Note: the PDK is modified. The flow below ran on IHP SG13G2 with a modified .lib file, in which the cells' delays, pin capacitances and power were randomly rescaled. The results are therefore not those of the original IHP SG13G2. The other PDK files (.lef, .gds, wire RC) are unchanged.

<file path="config.mk">
export PLATFORM = ihp-sg13g2
export DESIGN_NAME = median_frame_sequencer
export DESIGN_NICKNAME = d
export VERILOG_FILES = /design/src/rtl/median_frame_sequencer.sv
export SDC_FILE = /design/constraint.sdc
export NUM_CORES = 1
export LEC_CHECK = 0
export BUFFER_PORTS_ARGS = -buffer_cell sg13g2_buf_2
export CORE_MARGIN = 24
export CORE_UTILIZATION = 40
export DETAILED_ROUTE_END_ITERATION = 10
export GPL_ROUTABILITY_DRIVEN = 0
export LIB_FILES = /design/modified/sg13g2_stdcell_typ_1p20V_25C.lib
export RECOVER_POWER = 100
export SYNTH_ARGS = -nofsm -noshare
export SYNTH_HDL_FRONTEND = slang
export SYNTH_SLANG_ARGS = --single-unit
</file>
<file path="constraint.sdc">
create_clock -name clk -period 1.8 [get_ports clk]
set_clock_uncertainty 0.15 [all_clocks]
set_input_delay 0.18 -clock clk [delete_from_list [all_inputs] [get_ports clk]]
set_output_delay 0.18 -clock clk [all_outputs]
set_load 0.1 [all_outputs]
</file>
<file path="src/rtl/median_frame_sequencer.sv">
// Frame sequencer for the streaming 3x3 median filter: reads one frame from the input RAM into
// the filter, flushes the filter pipeline and writes every output sample, in order, to the output RAM.
module median_frame_sequencer #(
  parameter int unsigned WIDTH    = 256,
  parameter int unsigned HEIGHT   = 256,
  parameter int unsigned ADDR_W   = 16,
  parameter int unsigned FILT_LAT = 1
) (
  input  logic              clk,
  input  logic              rst,
  input  logic              start,
  input  logic              abort,
  output logic              busy,
  output logic              done,
  output logic [15:0]       frame_cnt,
  output logic              rd_en,
  output logic [ADDR_W-1:0] rd_addr,
  input  logic [7:0]        rd_data,
  output logic              filt_rst,
  output logic [7:0]        filt_pixel,
  input  logic [7:0]        filt_out,
  output logic              wr_en,
  output logic [ADDR_W-1:0] wr_addr,
  output logic [7:0]        wr_data
);

  typedef enum logic [2:0] {
    S_IDLE   = 3'd0,
    S_CLEAR  = 3'd1,
    S_STREAM = 3'd2,
    S_FLUSH  = 3'd3,
    S_DONE   = 3'd4
  } state_e;

  localparam int unsigned N        = WIDTH * HEIGHT;
  localparam int unsigned CNT_W    = ADDR_W + 1;
  localparam int unsigned LAT_W    = (FILT_LAT > 1) ? $clog2(FILT_LAT) : 1;
  localparam int unsigned LAT_LAST = FILT_LAT - 1;

  localparam logic [ADDR_W:0]   N_L        = N[ADDR_W:0];
  localparam logic [ADDR_W:0]   ZERO_C     = CNT_W'(1'b0);
  localparam logic [ADDR_W:0]   ONE_C      = CNT_W'(1'b1);
  localparam logic [ADDR_W:0]   TWO_C      = CNT_W'(2'd2);
  localparam logic [ADDR_W:0]   LAST_PIX   = N_L - ONE_C;
  localparam logic [LAT_W-1:0]  LAT_ZERO   = LAT_W'(1'b0);
  localparam logic [LAT_W-1:0]  LAT_ONE    = LAT_W'(1'b1);
  localparam logic [LAT_W-1:0]  LAT_LAST_L = LAT_LAST[LAT_W-1:0];
  localparam logic [ADDR_W-1:0] ADDR_ZERO  = ADDR_W'(1'b0);

  state_e state_q, state_d;

  logic [ADDR_W:0]   pix_cnt_q, pix_cnt_d;
  logic [LAT_W-1:0]  flush_cnt_q, flush_cnt_d;
  logic              busy_q, busy_d;
  logic              done_q, done_d;
  logic [15:0]       frame_cnt_q, frame_cnt_d;
  logic              rd_en_q, rd_en_d;
  logic [ADDR_W-1:0] rd_addr_q, rd_addr_d;
  logic              filt_rst_q, filt_rst_d;

  // Write delay line: stage k holds the pixel index presented k+1 cycles ago.
  logic [FILT_LAT-1:0]             dl_vld_q, dl_vld_d;
  logic [FILT_LAT-1:0][ADDR_W-1:0] dl_idx_q, dl_idx_d;

  logic            abort_hit;
  logic            pix_last;
  logic            flush_last;
  logic [ADDR_W:0] rd_next;

  assign abort_hit  = abort && ((state_q == S_CLEAR) || (state_q == S_STREAM) || (state_q == S_FLUSH));
  assign pix_last   = (pix_cnt_q == LAST_PIX);
  assign flush_last = (flush_cnt_q == LAT_LAST_L);
  assign rd_next    = pix_cnt_q + TWO_C;

  // State register.
  always_ff @(posedge clk) begin
    if (rst) begin
      state_q <= S_IDLE;
    end else begin
      state_q <= state_d;
    end
  end

  // Next-state logic.
  always_comb begin
    state_d = state_q;
    case (state_q)
      S_IDLE: begin
        if (start) state_d = S_CLEAR;
        else       state_d = S_IDLE;
      end
      S_CLEAR: begin
        if (abort_hit) state_d = S_IDLE;
        else           state_d = S_STREAM;
      end
      S_STREAM: begin
        if (abort_hit)     state_d = S_IDLE;
        else if (pix_last) state_d = S_FLUSH;
        else               state_d = S_STREAM;
      end
      S_FLUSH: begin
        if (abort_hit)       state_d = S_IDLE;
        else if (flush_last) state_d = S_DONE;
        else                 state_d = S_FLUSH;
      end
      S_DONE:  state_d = S_IDLE;
      default: state_d = S_IDLE;
    endcase
  end

  // Output logic: next values of the registered outputs.
  always_comb begin
    busy_d     = (state_d != S_IDLE);
    done_d     = (state_d == S_DONE);
    rd_en_d    = 1'b0;
    rd_addr_d  = rd_addr_q;
    filt_rst_d = filt_rst_q;
    if ((state_q == S_FLUSH) && (state_d == S_DONE)) begin
      frame_cnt_d = frame_cnt_q + 16'd1;
    end else begin
      frame_cnt_d = frame_cnt_q;
    end
    case (state_q)
      S_IDLE: begin
        if (start) begin
          rd_en_d    = 1'b1;
          rd_addr_d  = ADDR_ZERO;
          filt_rst_d = 1'b1;
        end else begin
          filt_rst_d = filt_rst_q;
        end
      end
      S_CLEAR: begin
        if (abort_hit) begin
          rd_addr_d  = ADDR_ZERO;
          filt_rst_d = 1'b1;
        end else begin
          rd_en_d    = (ONE_C < N_L);
          rd_addr_d  = ONE_C[ADDR_W-1:0];
          filt_rst_d = 1'b0;
        end
      end
      S_STREAM: begin
        if (abort_hit) begin
          rd_addr_d  = ADDR_ZERO;
          filt_rst_d = 1'b1;
        end else if (rd_next < N_L) begin
          rd_en_d    = 1'b1;
          rd_addr_d  = rd_next[ADDR_W-1:0];
          filt_rst_d = 1'b0;
        end else begin
          filt_rst_d = 1'b0;
        end
      end
      S_FLUSH: begin
        if (abort_hit) begin
          rd_addr_d  = ADDR_ZERO;
          filt_rst_d = 1'b1;
        end else begin
          filt_rst_d = 1'b0;
        end
      end
      S_DONE: filt_rst_d = 1'b0;
      default: begin
        rd_addr_d  = ADDR_ZERO;
        filt_rst_d = 1'b1;
      end
    endcase
  end

  // Pixel and flush counters, both reset on entry to their state.
  always_comb begin
    if (state_q == S_STREAM) pix_cnt_d = pix_cnt_q + ONE_C;
    else                     pix_cnt_d = ZERO_C;
    if (state_q == S_FLUSH)  flush_cnt_d = flush_cnt_q + LAT_ONE;
    else                     flush_cnt_d = LAT_ZERO;
  end

  // Delay line fed from STREAM; an abort empties it so no late writes escape.
  always_comb begin
    dl_vld_d = dl_vld_q;
    dl_idx_d = dl_idx_q;
    if (abort_hit) begin
      dl_vld_d = {FILT_LAT{1'b0}};
    end else begin
      dl_vld_d[0] = (state_q == S_STREAM);
      dl_idx_d[0] = pix_cnt_q[ADDR_W-1:0];
      for (int k = 1; k < FILT_LAT; k++) begin
        dl_vld_d[k] = dl_vld_q[k-1];
        dl_idx_d[k] = dl_idx_q[k-1];
      end
    end
  end

  // Datapath and output registers.
  always_ff @(posedge clk) begin
    if (rst) begin
      pix_cnt_q   <= ZERO_C;
      flush_cnt_q <= LAT_ZERO;
      busy_q      <= 1'b0;
      done_q      <= 1'b0;
      frame_cnt_q <= 16'd0;
      rd_en_q     <= 1'b0;
      rd_addr_q   <= ADDR_ZERO;
      filt_rst_q  <= 1'b1;
      dl_vld_q    <= {FILT_LAT{1'b0}};
      dl_idx_q    <= {(FILT_LAT*ADDR_W){1'b0}};
    end else begin
      pix_cnt_q   <= pix_cnt_d;
      flush_cnt_q <= flush_cnt_d;
      busy_q      <= busy_d;
      done_q      <= done_d;
      frame_cnt_q <= frame_cnt_d;
      rd_en_q     <= rd_en_d;
      rd_addr_q   <= rd_addr_d;
      filt_rst_q  <= filt_rst_d;
      dl_vld_q    <= dl_vld_d;
      dl_idx_q    <= dl_idx_d;
    end
  end

  // RAM read data goes straight to the filter so pixel i lands in cycle 2+i.
  assign filt_pixel = (state_q == S_STREAM) ? rd_data : 8'd0;
  assign wr_en      = dl_vld_q[FILT_LAT-1];
  assign wr_addr    = dl_idx_q[FILT_LAT-1];
  assign wr_data    = wr_en ? filt_out : 8'd0;

  assign busy      = busy_q;
  assign done      = done_q;
  assign frame_cnt = frame_cnt_q;
  assign rd_en     = rd_en_q;
  assign rd_addr   = rd_addr_q;
  assign filt_rst  = filt_rst_q;

endmodule

</file>
<file path="ihp-sg13g2_excerpts/config.mk">
# From ihp-sg13g2/config.mk (excerpt)
# A value set with ?= is a default, which the design's own settings replace.
export DONT_USE_CELLS += \
sg13g2_lgcp_1 \
sg13g2_sighold \
sg13g2_slgcp_1 \
sg13g2_dfrbp_2
export IO_PLACER_V ?= Metal2
export IO_PLACER_H ?= Metal3
export MIN_ROUTING_LAYER    ?= Metal2
export MAX_ROUTING_LAYER    ?= Metal5
</file>
<file path="ihp-sg13g2_excerpts/tech.lef">
# From ihp-sg13g2/lef/sg13g2_tech.lef (excerpt)
LAYER Metal2
  TYPE ROUTING ;
  DIRECTION VERTICAL ;
  PITCH 0.48 ;
  WIDTH 0.20 ;
END Metal2
LAYER Metal3
  TYPE ROUTING ;
  DIRECTION HORIZONTAL ;
  PITCH 0.42 ;
  WIDTH 0.20 ;
END Metal3
LAYER Metal4
  TYPE ROUTING ;
  DIRECTION VERTICAL ;
  PITCH 0.48 ;
  WIDTH 0.20 ;
END Metal4
LAYER Metal5
  TYPE ROUTING ;
  DIRECTION HORIZONTAL ;
  PITCH 0.42 ;
  WIDTH 0.20 ;
END Metal5
# From ihp-sg13g2/lef/sg13g2_stdcell.lef (excerpt)
SITE CoreSite
  CLASS CORE ;
  SIZE 0.48 BY 3.78 ;
END CoreSite
</file>
<file path="ihp-sg13g2_excerpts/setRC.tcl">
# From ihp-sg13g2/setRC.tcl (excerpt)
# Resistance in kohm and capacitance in pF, per um of wire. Final timing uses extracted values instead.
set_layer_rc -layer Metal2 -resistance 2.53519E-03 -capacitance 1.69121E-04
set_layer_rc -layer Metal3 -resistance 1.54329E-03 -capacitance 1.82832E-04
set_layer_rc -layer Metal4 -resistance 6.31424E-04 -capacitance 1.66454E-04
set_layer_rc -layer Metal5 -resistance 6.84051E-04 -capacitance 8.57431E-05
set_wire_rc -signal -resistance 2.07259E-03 -capacitance 1.73072E-04
set_wire_rc -clock -resistance 2.48603E-03 -capacitance 1.44812E-04
</file>
<file path="ihp-sg13g2_excerpts/modified/cells.lib">
/* modified .lib (not the original values) */
/* An excerpt, not the whole library; the values are the modified ones that the flow read. It holds,
   for a selection of cell families, the type with the most total area after synthesis (run 1). Some
   cells of the worst setup path after layout (run 1) are included. Some of that path's arcs have
   their delay table, with only the index points near the path's slews and loads. Further tables are
   examples, with their first few index points only. Other cells, attributes and tables are omitted.
   */
/* /design/modified/sg13g2_stdcell_typ_1p20V_25C.lib (modified) */
library (sg13g2_stdcell_typ_1p20V_25C) {
  delay_model : table_lookup;
  capacitive_load_unit (1,pf);
  leakage_power_unit : "1pW";
  time_unit : "1ns";
  voltage_unit : "1V";
  nom_voltage : 1.2;
  power_lut_template (POWER_7x7ds1) {
    variable_1 : input_transition_time;
    variable_2 : total_output_net_capacitance;
  }
  lu_table_template (TIMING_DELAY_7x7ds1) {
    variable_1 : input_net_transition;
    variable_2 : total_output_net_capacitance;
  }
  power_lut_template (passive_POWER_7x1ds1) {
    variable_1 : input_transition_time;
  }
  cell (sg13g2_a21oi_1) {
    area : 9.072;
    cell_leakage_power : 159.123;
    pin (Y) {
      direction : "output";
      function : "!((A1*A2)+B1)";
      max_capacitance : 0.3;
      timing () {
        related_pin : "A1";
        timing_sense : negative_unate;
        timing_type : combinational;
        cell_rise (TIMING_DELAY_7x7ds1) {
          index_1 ("0.0186, 0.0966");
          index_2 ("0.001, 0.0234");
          values ( \
            "0.0286152, 0.109009", \
            "0.0443152, 0.128809" \
          );
        }
      }
    }
    pin (A1) {
      direction : "input";
      capacitance : 0.00274267;
    }
    pin (A2) {
      direction : "input";
      capacitance : 0.00277504;
    }
    pin (B1) {
      direction : "input";
      capacitance : 0.00261924;
    }
  }
  cell (sg13g2_and2_1) {
    area : 9.072;
    cell_leakage_power : 121.097;
    pin (X) {
      direction : "output";
      function : "(A*B)";
      max_capacitance : 0.3;
      timing () {
        related_pin : "B";
        timing_sense : positive_unate;
        timing_type : combinational;
        cell_rise (TIMING_DELAY_7x7ds1) {
          index_1 ("0.0186, 0.0966, 0.174");
          index_2 ("0.001, 0.0234");
          values ( \
            "0.0609434, 0.120148", \
            "0.0875325, 0.147416", \
            "0.10566, 0.166573" \
          );
        }
      }
    }
    pin (A) {
      direction : "input";
      capacitance : 0.00254256;
    }
    pin (B) {
      direction : "input";
      capacitance : 0.00253612;
    }
  }
  cell (sg13g2_buf_1) {
    area : 7.2576;
    cell_leakage_power : 111.42;
    pin (X) {
      direction : "output";
      function : "A";
      max_capacitance : 0.3;
      timing () {
        related_pin : "A";
        timing_sense : positive_unate;
        timing_type : combinational;
        cell_rise (TIMING_DELAY_7x7ds1) {
          index_1 ("0.0186, 0.0966, 0.174");
          index_2 ("0.0234, 0.039, 0.0648, 0.108");
          values ( \
            "0.0784142, 0.108046, 0.156957, 0.238659", \
            "0.101475, 0.131155, 0.179989, 0.261816", \
            "0.11613, 0.145753, 0.19467, 0.276387" \
          );
        }
      }
    }
    pin (A) {
      direction : "input";
      capacitance : 0.00201442;
    }
  }
  cell (sg13g2_dfrbpq_1) {
    area : 48.9888;
    cell_leakage_power : 423.728;
    pin (Q) {
      direction : "output";
      function : "IQ";
      max_capacitance : 0.3;
      timing () {
        related_pin : "CLK";
        timing_sense : non_unate;
        timing_type : rising_edge;
        cell_rise (TIMING_DELAY_7x7ds1) {
          index_1 ("0.0186, 0.0966");
          index_2 ("0.001, 0.0234, 0.039");
          values ( \
            "0.107855, 0.152874, 0.182762", \
            "0.133779, 0.179194, 0.209162" \
          );
        }
      }
    }
    pin (CLK) {
      direction : "input";
      capacitance : 0.0026035;
      internal_power () {
        rise_power (passive_POWER_7x1ds1) {
          index_1 ("0.0186, 0.0966");
          values ( \
            "0.00961072, 0.00927463" \
          );
        }
      }
    }
    pin (D) {
      direction : "input";
      capacitance : 0.00133444;
    }
    pin (RESET_B) {
      direction : "input";
      capacitance : 0.00478146;
    }
    ff (IQ,IQN) {
      clear : "RESET_B'";
      clocked_on : "CLK";
      next_state : "D";
    }
  }
  cell (sg13g2_inv_1) {
    area : 5.4432;
    cell_leakage_power : 63.6332;
    pin (Y) {
      direction : "output";
      function : "!(A)";
      max_capacitance : 0.3;
      timing () {
        related_pin : "A";
        timing_sense : negative_unate;
        timing_type : combinational;
        cell_rise (TIMING_DELAY_7x7ds1) {
          index_1 ("0.0186, 0.0966");
          index_2 ("0.001, 0.0234");
          values ( \
            "0.0158348, 0.0653706", \
            "0.0306717, 0.0980818" \
          );
        }
      }
    }
    pin (A) {
      direction : "input";
      capacitance : 0.00226529;
    }
  }
  cell (sg13g2_mux2_1) {
    area : 18.144;
    cell_leakage_power : 298.07;
    pin (X) {
      direction : "output";
      function : "(!S*A0)+(S*A1)";
      max_capacitance : 0.3;
      timing () {
        related_pin : "A0";
        timing_sense : positive_unate;
        timing_type : combinational;
        cell_rise (TIMING_DELAY_7x7ds1) {
          index_1 ("0.0186, 0.0966, 0.174");
          index_2 ("0.001, 0.0234");
          values ( \
            "0.0451022, 0.0854183", \
            "0.0653764, 0.105882", \
            "0.0791729, 0.120189" \
          );
        }
      }
    }
    pin (A0) {
      direction : "input";
      capacitance : 0.00272494;
    }
    pin (A1) {
      direction : "input";
      capacitance : 0.00282692;
    }
    pin (S) {
      direction : "input";
      capacitance : 0.0049493;
    }
  }
  cell (sg13g2_nand2_1) {
    area : 7.2576;
    cell_leakage_power : 59.3093;
    pin (Y) {
      direction : "output";
      function : "!(A*B)";
      max_capacitance : 0.3;
      timing () {
        related_pin : "A";
        timing_sense : negative_unate;
        timing_type : combinational;
        cell_rise (TIMING_DELAY_7x7ds1) {
          index_1 ("0.0186, 0.0966, 0.174");
          index_2 ("0.001, 0.0234");
          values ( \
            "0.0172657, 0.0660138", \
            "0.0332163, 0.0984299", \
            "0.0411763, 0.124114" \
          );
        }
      }
      internal_power () {
        related_pin : "B";
        rise_power (POWER_7x7ds1) {
          index_1 ("0.0186, 0.0966");
          index_2 ("0.001, 0.0234, 0.039");
          values ( \
            "0.0015537, 0.00167122, 0.00165156", \
            "0.00143219, 0.00156279, 0.00156693" \
          );
        }
      }
    }
    pin (A) {
      direction : "input";
      capacitance : 0.00219331;
    }
    pin (B) {
      direction : "input";
      capacitance : 0.00226337;
    }
  }
  cell (sg13g2_nor2_1) {
    area : 7.2576;
    cell_leakage_power : 106.142;
    pin (Y) {
      direction : "output";
      function : "!(A+B)";
      max_capacitance : 0.3;
      internal_power () {
        related_pin : "B";
        rise_power (POWER_7x7ds1) {
          index_1 ("0.0186, 0.0966");
          index_2 ("0.001, 0.0234, 0.039");
          values ( \
            "0.0013741, 0.00163111, 0.00163265", \
            "0.00132278, 0.0014753, 0.00149715" \
          );
        }
      }
    }
    pin (A) {
      direction : "input";
      capacitance : 0.00273661;
    }
    pin (B) {
      direction : "input";
      capacitance : 0.00262715;
    }
  }
  cell (sg13g2_nor2b_1) {
    area : 9.072;
    pin (Y) {
      direction : "output";
      function : "!(A+!B_N)";
      max_capacitance : 0.3;
      timing () {
        related_pin : "B_N";
        timing_sense : positive_unate;
        timing_type : combinational;
        cell_rise (TIMING_DELAY_7x7ds1) {
          index_1 ("0.0186, 0.0966, 0.174, 0.3294");
          index_2 ("0.001, 0.0234");
          values ( \
            "0.0675772, 0.191007", \
            "0.0991033, 0.222766", \
            "0.11937, 0.243202", \
            "0.1482, 0.272781" \
          );
        }
      }
    }
    pin (A) {
      direction : "input";
      capacitance : 0.00263113;
    }
    pin (B_N) {
      direction : "input";
      capacitance : 0.00203934;
    }
  }
  cell (sg13g2_o21ai_1) {
    area : 9.072;
    cell_leakage_power : 100.046;
    pin (Y) {
      direction : "output";
      function : "!((A1+A2)*B1)";
      max_capacitance : 0.3;
      timing () {
        related_pin : "A1";
        timing_sense : negative_unate;
        timing_type : combinational;
        cell_rise (TIMING_DELAY_7x7ds1) {
          index_1 ("0.0186, 0.0966");
          index_2 ("0.001, 0.0234, 0.039");
          values ( \
            "0.0648363, 0.216918, 0.321054", \
            "0.0924879, 0.248351, 0.352762" \
          );
        }
      }
    }
    pin (A1) {
      direction : "input";
      capacitance : 0.00286582;
    }
    pin (A2) {
      direction : "input";
      capacitance : 0.00283951;
    }
    pin (B1) {
      direction : "input";
      capacitance : 0.00272819;
    }
  }
  cell (sg13g2_or3_1) {
    area : 12.7008;
    cell_leakage_power : 109.731;
    pin (X) {
      direction : "output";
      function : "(A+B+C)";
      max_capacitance : 0.3;
      timing () {
        related_pin : "A";
        timing_sense : positive_unate;
        timing_type : combinational;
        cell_rise (TIMING_DELAY_7x7ds1) {
          index_1 ("0.0186, 0.0966, 0.174");
          index_2 ("0.001, 0.0234");
          values ( \
            "0.0587463, 0.120299", \
            "0.0959522, 0.157864", \
            "0.121247, 0.184153" \
          );
        }
      }
    }
    pin (A) {
      direction : "input";
      capacitance : 0.00264611;
    }
    pin (B) {
      direction : "input";
      capacitance : 0.00257818;
    }
    pin (C) {
      direction : "input";
      capacitance : 0.00245114;
    }
  }
  cell (sg13g2_tiehi) {
    area : 7.2576;
    cell_leakage_power : 42.3883;
    pin (L_HI) {
      direction : "output";
      function : "1";
    }
  }
  cell (sg13g2_xnor2_1) {
    area : 14.5152;
    cell_leakage_power : 218.139;
    pin (Y) {
      direction : "output";
      function : "!(A^B)";
      max_capacitance : 0.3;
      timing () {
        related_pin : "A";
        timing_sense : non_unate;
        timing_type : combinational;
        cell_rise (TIMING_DELAY_7x7ds1) {
          index_1 ("0.0186, 0.0966, 0.174");
          index_2 ("0.001, 0.0234");
          values ( \
            "0.0310058, 0.106257", \
            "0.0467045, 0.124592", \
            "0.0564569, 0.140429" \
          );
        }
      }
    }
    pin (A) {
      direction : "input";
      capacitance : 0.00528448;
    }
    pin (B) {
      direction : "input";
      capacitance : 0.00478301;
    }
  }
}
</file>
# results with the modified .lib
# After elaboration in Yosys (flattened, before gate mapping)
# Cells that the tools add are included.
# op_classes
addsub	4
n_reduce_logical	11
n_mux	23
n_lt_le_gt_ge	1
n_bitwise	3
n_eq_ne	9
# op_table
operator	n
$pmux W16 S5	1
$mux W16	4
$add A17 B1 Y17 const B	1
$add A17 B2 Y17 const B	1
$eq A17 B16 Y1 const B	1
$lt A17 B17 Y1 const B	1
$add A16 B1 Y16 const B	1
$mux W8	2
$pmux W3 S4	1
$mux W1	9
$eq A3 B2 Y1 const B	2
$eq A3 B3 Y1 const B	2
$mux W3	2
$pmux W1 S3	2
$reduce_or A2 Y1	3
$mux W2	2
$ne A2 B2 Y1 const B	2
$reduce_and A4 Y1	1
$eq A3 B1 Y1 const B	1
$logic_not A3 Y1	1
$ne A3 B2 Y1 const B	1
$not A1 Y1	3
$reduce_bool A3 Y1	1
$reduce_or A3 Y1	1
other kinds (3)	5
# totals
register_bits	74
elab_cells	62

# Logic depth before layout (Yosys ltp)
# Gate-level depths: netlist (run 1).
# logic_depth
depth_word	8
ltp_mapped	9
depth_no_buf	5

# Worst setup path after synthesis (run 1)
# Ideal clock, no wire load.
# synth_timing
path_kind	reg-to-reg
startpoint	register state_q[2]
endpoint	register frame_cnt_q[15], in the netlist frame_cnt[15]
t_arrival_ps	1096
n_path_buf	1
setup_time_ps	82
period_less_slack_ps	1327
path_stages_with_launch	7
t_required_ps	1568
setup_slack_ps	473
path_cell_list	dfrbpq_1 -> or2_1 -> buf_4 -> nor4_2 -> nand4_1 -> or3_1 -> a21oi_1
# synth_via
elab_chain_len	8
elab_cells_between_ends	13
classes_between	4 x eq/ne; 4 x mux; 5 x reduce/logical
# synth_rtl
element	line_no	rtl
from (decl)	50	state_e state_q, state_d;
from (signal assigned)	80	state_q <= state_d;
$eq A3 B1 Y1 / $eq A3 B2 Y1 (equally long branches)	70, 87	
$logic_or A1 B1 Y1 (2 in a row)	70	assign abort_hit = abort && ((state_q == S_CLEAR) || (state_q == S_STREAM) || (state_q == S_FLUSH));
$logic_and A1 B1 Y1	70	
$mux W3 (tied with other cells)	102	if (abort_hit) state_d = S_IDLE;
$pmux W3 S4	87	case (state_q)
$eq A3 B3 Y1	118	if ((state_q == S_FLUSH) && (state_d == S_DONE)) begin
$logic_and A1 B1 Y1 *	118	
to (signal assigned)	213	frame_cnt_q <= frame_cnt_d;
to (decl)	56	logic [15:0] frame_cnt_q, frame_cnt_d;
# Every way passes the cells marked *; elsewhere a longest branch is shown, timed or not.
# A chain may end at the register's enable or synchronous reset.

# Final worst setup path (run 1)
# layout_timing
startpoint	register state_q[1]
endpoint	output filt_pixel[7]
# layout_via
elab_chain_len	2
# layout_rtl
element	line_no	rtl
$eq A3 B2 Y1	223	assign filt_pixel = (state_q == S_STREAM) ? rd_data : 8'd0;
$mux W8	223	
to (decl)	20	output logic [7:0] filt_pixel,
# Every way passes these cells.

# Use of the excerpt's cells after synthesis (run 1)
# synth_cells_by_type
lib_cell	n	total_area_um2
dfrbpq_1	73	3576.2
nor2_1	51	370.1
nand2_1	49	355.6
xnor2_1	22	319.3
mux2_1	16	290.3
a21oi_1	22	199.6
nor2b_1	22	199.6
and2_1	20	181.4
buf_1	19	137.9
o21ai_1	8	72.6
inv_1	10	54.4
or3_1	3	38.1
tiehi	1	7.3
types not in the excerpt (17)	86	1003.3
total	402	6805.7

# Worst setup path after layout (run 1), arc by arc
# Extracted parasitics: loads include the wires, and delays are computed at the effective capacitance, not at the whole load.
# layout_launch
path_kind	reg-to-output
launch_clock_arrival_ns	0.2016
# layout_path_arcs
lib_cell	pins	edge_in_out	wire_delay_in_ns	input_slew_ns	load_pF	arc_delay_ns
dfrbpq_1	CLK->Q	rise->rise	0.0000	0.0190	0.0064	0.1188
buf_1	A->X	rise->rise	0.0000	0.0252	0.0266	0.0863
nor2b_1	B_N->Y	rise->rise	0.0002	0.0776	0.0170	0.1795
nor2b_1	B_N->Y	rise->rise	0.0001	0.1484	0.0111	0.1682
buf_1	A->X	rise->rise	0.0001	0.1052	0.0278	0.1114
and2_1	B->X	rise->rise	0.0001	0.0814	0.0044	0.0914
buf_1	A->X	rise->rise	0.0000	0.0277	0.1055	0.2350
# layout_capture
t_arrival_ns	1.1951
t_required_ns	1.4700
setup_slack_ns	0.2749

# results with the modified .lib
==> results of run 1 <==
-- worst register-to-register path, stage by stage, from the launching register on --
cell      delay, ns
dfrbpq_1       0.17
nand4_1        0.22
nor4_1         0.23
inv_1          0.05
a221oi_1       0.28
buf_1          0.19
mux2_1         0.11
-- power groups by stage --
stage,Combinational (uW),Clock [uW],Sequential [uW]
final,130,930,1930
after global routing,144,1030,1930
after CTS,131,962,1930
after detailed placement,130,0,1940
after global placement,128,0,1940
after floorplan,75.3,0,1960
-- worst max path at each step --
stage                     slack (ns)                         end
after floorplan                 0.47  frame_cnt[15]$_SDFFE_PP0P_
after global placement          0.39    rd_addr[10]$_SDFFE_PP0P_
after detailed placement        0.34    rd_addr[10]$_SDFFE_PP0P_
after CTS                       0.34    rd_addr[10]$_SDFFE_PP0P_
after global routing            0.12    rd_addr[11]$_SDFFE_PP0P_
final                           0.27               filt_pixel[7]
-- cell usage in the layout (no fill, tap or decap) --
cell / synthesis / layout
nor2b_1: 22 / 22
nor4_1: 6 / 7
nand2_1: 49 / 49
nand4_1: 9 / 9
a22oi_1: 2 / 2
and4_1: 2 / 2
mux2_1: 16 / 16
xnor2_1: 22 / 22
nor3_1: 14 / 14
dlygate4sd3_1: 0 / 2
o21ai_1: 8 / 8
tiehi: 1 / 73
a221oi_1: 1 / 1
and2_1: 20 / 20
nand3b_1: 2 / 2
or2_2: 1 / 1
buf_2: 4 / 24
buf_8: 1 / 16
nand2b_1: 1 / 1
a21oi_1: 22 / 22
or3_1: 3 / 3
nor2_1: 51 / 51
dfrbpq_1: 73 / 73
and3_1: 1 / 1
inv_1: 10 / 10
buf_4: 3 / 1
or2_1: 3 / 3
xor2_1: 22 / 22
buf_1: 19 / 104
nand3_1: 13 / 13
-- layout make-up --
class / instances / area, um^2 / area share [%]
tie: 73 / 530 / 6.25
inverter: 10 / 54.4 / 0.642
clock buffer: 24 / 455 / 5.37
multi-input combinational: 291 / 2920 / 34.4
timing repair buffer: 123 / 942 / 11.1
sequential: 73 / 3580 / 42.2
-- cell families after synthesis --
| family | after synthesis | synth area share, % |
|---|---|---|
| and+or+nand+nor | 198 | 24.8 |
| DFF | 73 | 52.5 |
| xor gates and xnor gates | 44 | 9.38 |
| buffers and inverters | 37 | 4.35 |
| AOI/OAI and AO/OA | 33 | 4.53 |
| muxes | 16 | 4.27 |
| other | 1 | 0.107 |
-- metrics by stage --
step,total power (uW),cells
finish,2990,594
global route,3100,594
CTS,3020,593
detailed placement,2070,568
global placement,2070,568
floorplan,2030,474
-- state kept, by name (all words and copies together) (netlist names), 3 cells and up --
signal and count:
rd_addr 16, pix_cnt_q 17, state_q 3, wr_addr 16, frame_cnt 16
-- layer usage --
layer	routed length [um]	up-vias	GRT usage (%)
Metal5	0	-	0
Metal3	6250	32	9.69
Metal2	6720	1328	13.8
Metal4	131	0	0.0285
Metal1	-	1689	-
-- cell usage after synthesis, drive strengths merged --
master and instances:
or3 3, nor2b 22, nand3b 2, nand4 9, nor3 14, nand2b 1, nor4 7, buf 27
inv 10, or2 4, and4 2, a22oi 2, a21oi 22, and3 1, o21ai 8, mux2 16
dfrbpq 73, and2 20, nor2 51, tiehi 1, a221oi 1, xor2 22, nand3 13, nand2 49
xnor2 22
-- what timing repair did --
action,4_1_cts,5_1_grt
resized for setup,0,0
hold endpoints to repair,1,1
hold buffers,1,1
==> results.ini, run 1 <==
[critical_path]
cp.depth = 6
crit_type = register to primary output
crit_start = state_q[1]$_SDFF_PP0_
cp-start-kind = register
critical_path.cell_chain = buf_1 > nor2b_1 > nor2b_1 > buf_1 > and2_1 > buf_1
r2r-start = pix_cnt_q[4]$_SDFF_PP0_
reg2reg_depth = 6
end_kind = primary output
cp_top_family = buffers and inverters
r2r_end = rd_addr[9]$_SDFFE_PP0P_
r2r_slack_ns = 0.31
required_ns = 1.47
slowest_delay_ns = 0.24
arrival_ns = 1.20
crit_top_cell = buf_1
crit_buf_inv = 3
crit_slowest_cell = buf_1
critPathMaxFanout = 8

[yosys]
netlist_area_mm2 = 0.00681
ys_types = 30
yosysTopAreaCell = dfrbpq_1
synth_top_area_share_pct = 52.5
synth_seq_cells = 73
synth_warnings = 1
synth_area_leaders = dfrbpq_1 53%, nor2_1 5.4%, nand2_1 5.2%
syn_avg_cell_area_um2 = 16.9
syn-instance-count = 402
seq_area_frac_synth_pct = 52.5

[global_route]
grt_start_max_net_pins = 17
grt_use_total_pct = 5.77
grt_pass1_wl_mm = 20.5
grt_pass1_vias = 3220
overflow = 0
antenna_found_initial = 0

[floorplan]
placementRows = 33
die_x_um = 178
well_tap_count = 0
start_util_pct = 41.9
die_area_mm2 = 0.0318
core_mm2 = 0.0162
io_pins = 89
die_y_um = 178

[min_path]
holdPathStages = 4
holdPathEnd = state_q[0]$_SDFF_PP0_
hold_start = start
hold_path_class = input port to register

[routing]
drt_iter0_markers = 112
first_pass_iters = 4
wl_per_cell_um = 22.1
drc = 0
antenna_left = 0
drt_wl_total_mm = 13.1
routed_via_density = 5.13
vias = 3049

[finish]
area_growth_pct = 24.5
n_antenna_cell = 0
fin_util_pct = 52.2
fillCellCount = 982
drive_above_1_share_pct = 7.07
final_nets = 609
design_area_mm2 = 0.00847

[timing]
finalHoldViolCount = 0
fin_crit_sh_pct = 84.7
drv_fanout = 1
tightest_slew_ns = 0.329
rsz0062_at_grt = no
setup_slack_ns = 0.275
tns_ns = 0
maxSlewHeadroom_pct = 86.9
fmax_mhz = 656
hold_ws_ns = 0.0343
setup_viol = 0
drv_slew = 0
period_needed_ns = 1.53

[power]
vdd_drop_max_v = 0.00239
seqPwrFrac_pct = 64.5
leakage_uw = 0.395
p_int_uw = 2460
p_clk_share_pct = 31.1
pwr-share-comb_pct = 4.3
switchingPower_uw = 523
p_per_area_mw_per_mm2 = 352
switching_share_pct = 17.5

[clock_tree]
clkTransAtPathRegs_ns = 0.02
clkLatencyLatePin_ns = 0.20
cts_buffers = 17
htree_levels = 4
cts_root_buffer = buf_4
postCtsSetupBuffers = 0
cts.sinks = 73
tritoncts = built
cts_buffer_depth = 2

[run_status]
status = finished with violations
violations = fanout limit

[placement]
post-place-ws_ns = 0.338
port_buffers = 88
dpl_cell_area_mm2 = 0.00813
place_hpwl_mm = 10.7

[job]
max-cap-violations = 0

(Power assumes the default switching activity.)
==> run 2, diff against run 1 <==
==> constraint.sdc (replaced) <==
create_clock -name clk -period 1.5 [get_ports clk]
set_clock_uncertainty 0.15 [all_clocks]
set_input_delay 0.15 -clock clk [delete_from_list [all_inputs] [get_ports clk]]
set_output_delay 0.15 -clock clk [all_outputs]
set_load 0.1 [all_outputs]
# results with the modified .lib
==> run 2 against run 1 <==
Cell count unchanged. Sequential power up 20%. First-iteration DRC count up 14%. Clock power up 20%. Routed wire length up 2.4%. The run still ends with fanout limit unresolved. Largest power group unchanged. Design area up 0.13%. Clock-buffer cell count unchanged. Die area unchanged. Worst setup slack worse by 0.13 ns. Utilization up 0.067 points. Global-route usage up 0.17 points. Register-to-register slack worse by 0.17 ns.
==> results.ini, run 2 (synthesis results as in run 1) <==
[routing]
routed_via_density = 5.17  ; +0.66%
wl_per_cell_um = 22.6  ; +2.4%
dr_wl_metal4_um = 175  ; +34%
wl_metal2_mm = 6.90  ; +2.6%
vias = 3069  ; +0.66%
antenna_left = 0  ; unchanged
drc = 0  ; unchanged
drt_iter0_markers = 128  ; +14%
first_pass_iters = 4  ; unchanged
drt_wl_total_mm = 13.4  ; +2.4%
dr_wl_metal3_mm = 6.35  ; +1.6%
top_layer_used = Metal4

[finish]
area_growth_pct = 24.7
drive_above_1_share_pct = 8.75  ; +1.7 points
n_antenna_cell = 0  ; unchanged
layout_commonest_cell = buf_1
largest_register_ffs = 17  ; unchanged
largest_register = pix_cnt_q
final_nets = 609  ; unchanged
final_cell_mix = 96 x buf_1, 73 x dfrbpq_1, 73 x tiehi

[critical_path]
crit_type = register to register
crit_top_cell = buf_1
arrival_ns = 1.33  ; +0.13 ns
required_ns = 1.48  ; about the same
slowest_delay_ns = 0.25  ; about the same
reg2reg_depth = 7  ; +1
critical_path.cell_chain = nand4_1 > nor4_1 > inv_1 > a221oi_1 > buf_1 > buf_1 > mux2_1
end_kind = register
critPathMaxFanout = 8  ; unchanged
crit_slowest_cell = nor4_1
cp-start-kind = register

[floorplan]
core_mm2 = 0.0162  ; unchanged
well_tap_count = 0  ; unchanged
io_pins = 89  ; unchanged
placementRows = 33  ; unchanged
die_x_um = 178  ; unchanged
start_util_pct = 41.9  ; unchanged
die_area_mm2 = 0.0318  ; unchanged
die_y_um = 178  ; unchanged

[timing]
setup_viol = 0  ; unchanged
finalHoldViolCount = 0  ; unchanged
fmax_mhz = 738
period_needed_ns = 1.36
tightest_slew_ns = 0.308  ; -0.0208 ns
tns_ns = 0  ; unchanged
setup_slack_ns = 0.145  ; -0.130 ns
fin_crit_sh_pct = 90.4
maxSlewHeadroom_pct = 87.7  ; +0.83 points
drv_slew = 0  ; unchanged
drv_fanout = 1  ; unchanged
rsz0062_at_grt = no

[run_status]
violations = fanout limit
status = finished with violations

[clock_tree]
cts_root_buffer = buf_4
clkTransAtPathRegs_ns = 0.02  ; about the same
tritoncts = built
postCtsSetupBuffers = 0  ; unchanged
cts_buffer_depth = 2  ; unchanged
clkLatencyLatePin_ns = 0.21  ; about the same
cts_buffers = 17  ; unchanged
htree_levels = 4  ; unchanged
cts.sinks = 73  ; unchanged

[power]
leakage_uw = 0.395  ; -0.14%
vdd_drop_max_v = 0.00392  ; +64%
p_per_area_mw_per_mm2 = 422  ; +20%

[global_route]
grt_pass1_vias = 3181  ; -1.2%
overflow = 0  ; unchanged
grt_start_max_net_pins = 17  ; unchanged
antenna_found_initial = 0  ; unchanged
grt_use_total_pct = 5.94  ; +0.17 points
grt_pass1_wl_mm = 20.9  ; +1.9%

[min_path]
holdPathStages = 3  ; -1
hold_path_class = input port to register

[placement]
place_hpwl_mm = 10.9  ; +2.2%
post-place-ws_ns = 0.222  ; -0.116 ns
port_buffers = 88  ; unchanged

[job]
max-cap-violations = 0  ; unchanged

[run 2: changes by cell type in the layout (fill, tap and decap cells not counted)]
cell and change:
buf_1 -8, dlygate4sd3_1 -1, nor2b_2 +1, nor2b_1 -1, buf_2 +9
[run 2: cell type report]
cell class                 instances  area (um^2)
sequential                        73         3580
clock buffer                      24          455
fill                             980         7740
timing repair buffer             123          949
inverter                          10         54.4
tie                               73          530
multi-input combinational        291         2920
[run 2: through the flow]
stage	hold slack (ns)	std cells	total power (uW)	util, %	cell area [um^2]
detailed placement	0.0355	569	2480	50.1	8140
finish	0.00733	594	3580	52.3	8480
floorplan	0.0505	474	2440	-	7330
global route	0.00631	594	3710	52.3	8480
global placement	0.0343	569	2480	50.1	8140
CTS	0.00218	594	3610	53.0	8610
[run 2: routing by layer]
layer   vias to the layer above  global-route usage [%]
Metal1                     1689                       -
Metal5                        -                       0
Metal4                        0                       0
Metal3                       32                    9.72
Metal2                     1348                    14.6
[run 2: critical path: cells and delay by family (launching register included)]
kind,cells,cell delay [ns]
AO/OA/AOI/OAI,1,0.12
buffers and inverters,3,0.35
flip-flops,1,0.17
multiplexers,1,0.11
AND/OR/NAND/NOR,2,0.39
[run 2: where the power goes]
group          switching, uW  internal (uW)
registers               4.25           2310
logic                    119           36.9
clock network            505            610
total                    628           2950
[run 2: path summary, 6_finish.rpt]
check                                start                       end  slack (ns)
hold / removal                         rst     state_q[0]$_SDFF_PP0_       0.007
setup / recovery   pix_cnt_q[8]$_SDFF_PP0_   rd_addr[7]$_SDFFE_PP0P_        0.14
setup reg to reg   pix_cnt_q[8]$_SDFF_PP0_   rd_addr[7]$_SDFFE_PP0P_        0.14
hold reg to reg   wr_addr[10]$_SDFFE_PP0N_  wr_addr[10]$_SDFFE_PP0N_        0.04
[run 2: timing repair]
item	CTS	global route
endpoints found under the hold margin	1	0
gates resized for setup	0	1
hold buffers	1	0
endpoints found under the setup margin	0	1
==> run 3, diff against run 2 <==
--- a/config.mk
+++ b/config.mk
@@ -7,10 +7,11 @@
 export LEC_CHECK = 0
 export BUFFER_PORTS_ARGS = -buffer_cell sg13g2_buf_2
 export CORE_MARGIN = 24
-export CORE_UTILIZATION = 40
+export CORE_UTILIZATION = 35
 export DETAILED_ROUTE_END_ITERATION = 10
 export GPL_ROUTABILITY_DRIVEN = 0
 export LIB_FILES = /design/modified/sg13g2_stdcell_typ_1p20V_25C.lib
+export PLACE_DENSITY = 0.67
 export RECOVER_POWER = 100
 export SYNTH_ARGS = -nofsm -noshare
 export SYNTH_HDL_FRONTEND = slang
==> constraint.sdc (replaced) <==
create_clock -name clk -period 1.5 [get_ports clk]
set_clock_uncertainty 0.15 [all_clocks]
set_input_delay 0.15 -clock clk [delete_from_list [all_inputs] [get_ports clk]]
set_output_delay 0.15 -clock clk [all_outputs]
set_load 0.005 [all_outputs]
# results with the modified .lib
==> run 3 against run 2 <==
Fmax is 3.2% higher. Critical path type is now input port to register. Sequential power about the same. Global-route usage is 0.45 points lower. Combinational power decreased by 26%. Utilization shrank 5.7 points. Via count up 0.39%. The run still ends with fanout limit unresolved. Worst hold slack better by 0.0099 ns. Worst setup slack improved by 0.042 ns.
==> results.ini, run 3 (synthesis results as in run 1) <==
[run_status]
status = finished with violations
violations = fanout limit

[timing]
setup_viol = 0  ; unchanged
maxSlewHeadroom_pct = 90.4  ; +2.7 points
fmax_mhz = 761  ; +3.2%
rsz0062_at_grt = no
hold_ws_ns = 0.0172  ; +0.00991 ns
period_needed_ns = 1.31  ; -0.0421 ns
drv_fanout = 1  ; unchanged
fin_crit_sh_pct = 87.6  ; -2.8 points
tightest_slew_ns = 0.240  ; -0.0683 ns
tns_ns = 0  ; unchanged
finalHoldViolCount = 0  ; unchanged
setup_slack_ns = 0.187  ; +0.0421 ns
drv_slew = 0  ; unchanged

[finish]
drive_above_1_share_pct = 7.42  ; -1.3 points
fillCellCount = 1169  ; +19%
largest_register = pix_cnt_q
largest_register_ffs = 17  ; unchanged
n_antenna_cell = 0  ; unchanged
area_growth_pct = 29.7
final_nets = 608  ; -0.16%
final_cell_mix = 103 x buf_1, 73 x dfrbpq_1, 73 x tiehi
fin_util_pct = 46.6  ; -5.7 points
layout_commonest_cell = buf_1

[routing]
antenna_left = 0  ; unchanged
vias = 3081  ; +0.39%
drt_wl_total_mm = 14.0  ; +4.1%
wl_per_cell_um = 23.6  ; +4.3%
routed_via_density = 5.20  ; +0.56%
drc = 0  ; unchanged
first_pass_iters = 4  ; unchanged
drt_iter0_markers = 118  ; -7.8%

[critical_path]
required_ns = 1.45  ; -0.03 ns
cp-start-kind = input port
critPathMaxFanout = 7  ; -1
crit_type = input port to register
end_kind = register
arrival_ns = 1.26  ; -0.07 ns

[clock_tree]
clkLatencyLatePin_ns = 0.18  ; -0.03 ns
cts_buffers = 17  ; unchanged
tritoncts = built
cts_buffer_depth = 2  ; unchanged
cts.sinks = 73  ; unchanged
htree_levels = 4  ; unchanged
hold_buffers = 1  ; unchanged
postCtsSetupBuffers = 0  ; unchanged
clkTransAtPathRegs_ns = 0.02  ; about the same
cts_root_buffer = buf_8
post_cts_resized = 0  ; unchanged

[floorplan]
well_tap_count = 0  ; unchanged
start_util_pct = 35.9  ; -6.0 points
core_mm2 = 0.0189  ; +17%
io_pins = 89  ; unchanged
die_y_um = 187  ; +5.0%
die_x_um = 187  ; +5.0%
placementRows = 36  ; +9.1%
die_area_mm2 = 0.0351  ; +10%

[min_path]
hold_path_class = input port to register

[global_route]
busiest_layer = Metal2
grt_pass1_wl_mm = 21.8  ; +4.7%
grt_start_max_net_pins = 17  ; unchanged
antenna_found_initial = 0  ; unchanged
use_metal3_pct = 8.30  ; -1.4 points
overflow = 0  ; unchanged
grt_pass1_vias = 3221  ; +1.3%
grt_use_total_pct = 5.49  ; -0.45 points
gr-usage-metal4_pct = 0.224  ; +0.22 points
use_metal2_pct = 14.1  ; -0.48 points

[job]
max-cap-violations = 0  ; unchanged

[power]
p_per_area_mw_per_mm2 = 476  ; +13%
vdd_drop_max_v = 0.00793  ; +100%
leakage_uw = 0.512  ; +30%

[placement]
place_hpwl_mm = 11.5  ; +5.0%
post-place-ws_ns = 0.238  ; +0.0165 ns
port_buffers = 88  ; unchanged

## run 3: cell count changes in the layout (fill, tap and decap cells not counted), moves of 7 or more
| cell | change |
|---|---|
| buf_8 | -15 |
| buf_2 | -8 |
| buf_1 | +7 |
| buf_16 | +16 |
## run 3: power breakdown
| part | total, uW | internal (uW) | switching [uW] |
|---|---|---|---|
| logic | 115 | 36.3 | 78.3 |
| clock network | 1770 | 1150 | 622 |
| registers | 2310 | 2310 | 4.68 |
| total | 4200 | 3500 | 705 |
## run 3: cell type report
| class | count | area (um^2) | share of cell area (%) |
|---|---|---|---|
| sequential | 73 | 3580 | 40.5 |
| multi-input combinational | 291 | 2930 | 33.2 |
| timing repair buffer | 122 | 927 | 10.5 |
| clock buffer | 24 | 813 | 9.21 |
| tie | 73 | 530 | 6.00 |
| inverter | 10 | 54.4 | 0.617 |
## run 3: final timing paths
kind | start | to | slack (ns) | cells after the start
worst max register to register | pix_cnt_q[11]$_SDFF_PP0_ | rd_addr[10]$_SDFFE_PP0P_ | 0.24 | 6
worst min-delay path | rst | state_q[0]$_SDFF_PP0_ | 0.02 | 3
worst max-delay path | abort | frame_cnt[8]$_SDFFE_PP0P_ | 0.19 | 9
worst min register to register | wr_addr[13]$_SDFFE_PP0N_ | wr_addr[13]$_SDFFE_PP0N_ | 0.04 | 2
## run 3: metrics by stage
| step | power, uW | std cells | cell area (um^2) |
|---|---|---|---|
| final | 4200 | 593 | 8830 |
| after global routing | 4340 | 593 | 8830 |
| after CTS | 4240 | 593 | 8950 |
| after detailed placement | 2440 | 568 | 8120 |
| after global placement | 2440 | 568 | 8120 |
| after floorplan | 2400 | 474 | 7330 |
## run 3: routing by layer
metal,wire (um),part of all wire (%)
Metal5,0,0
Metal2,7630,55
Metal4,322,2.3
Metal3,6030,43
## run 3: critical path, cell delays in order
cell and delay [ns]:
dlygate4sd3_1 0.25, buf_1 0.07, or2_1 0.16, nor4_2 0.16, buf_1 0.10, buf_1 0.08
nand3_1 0.11, or3_1 0.14, a21oi_1 0.04
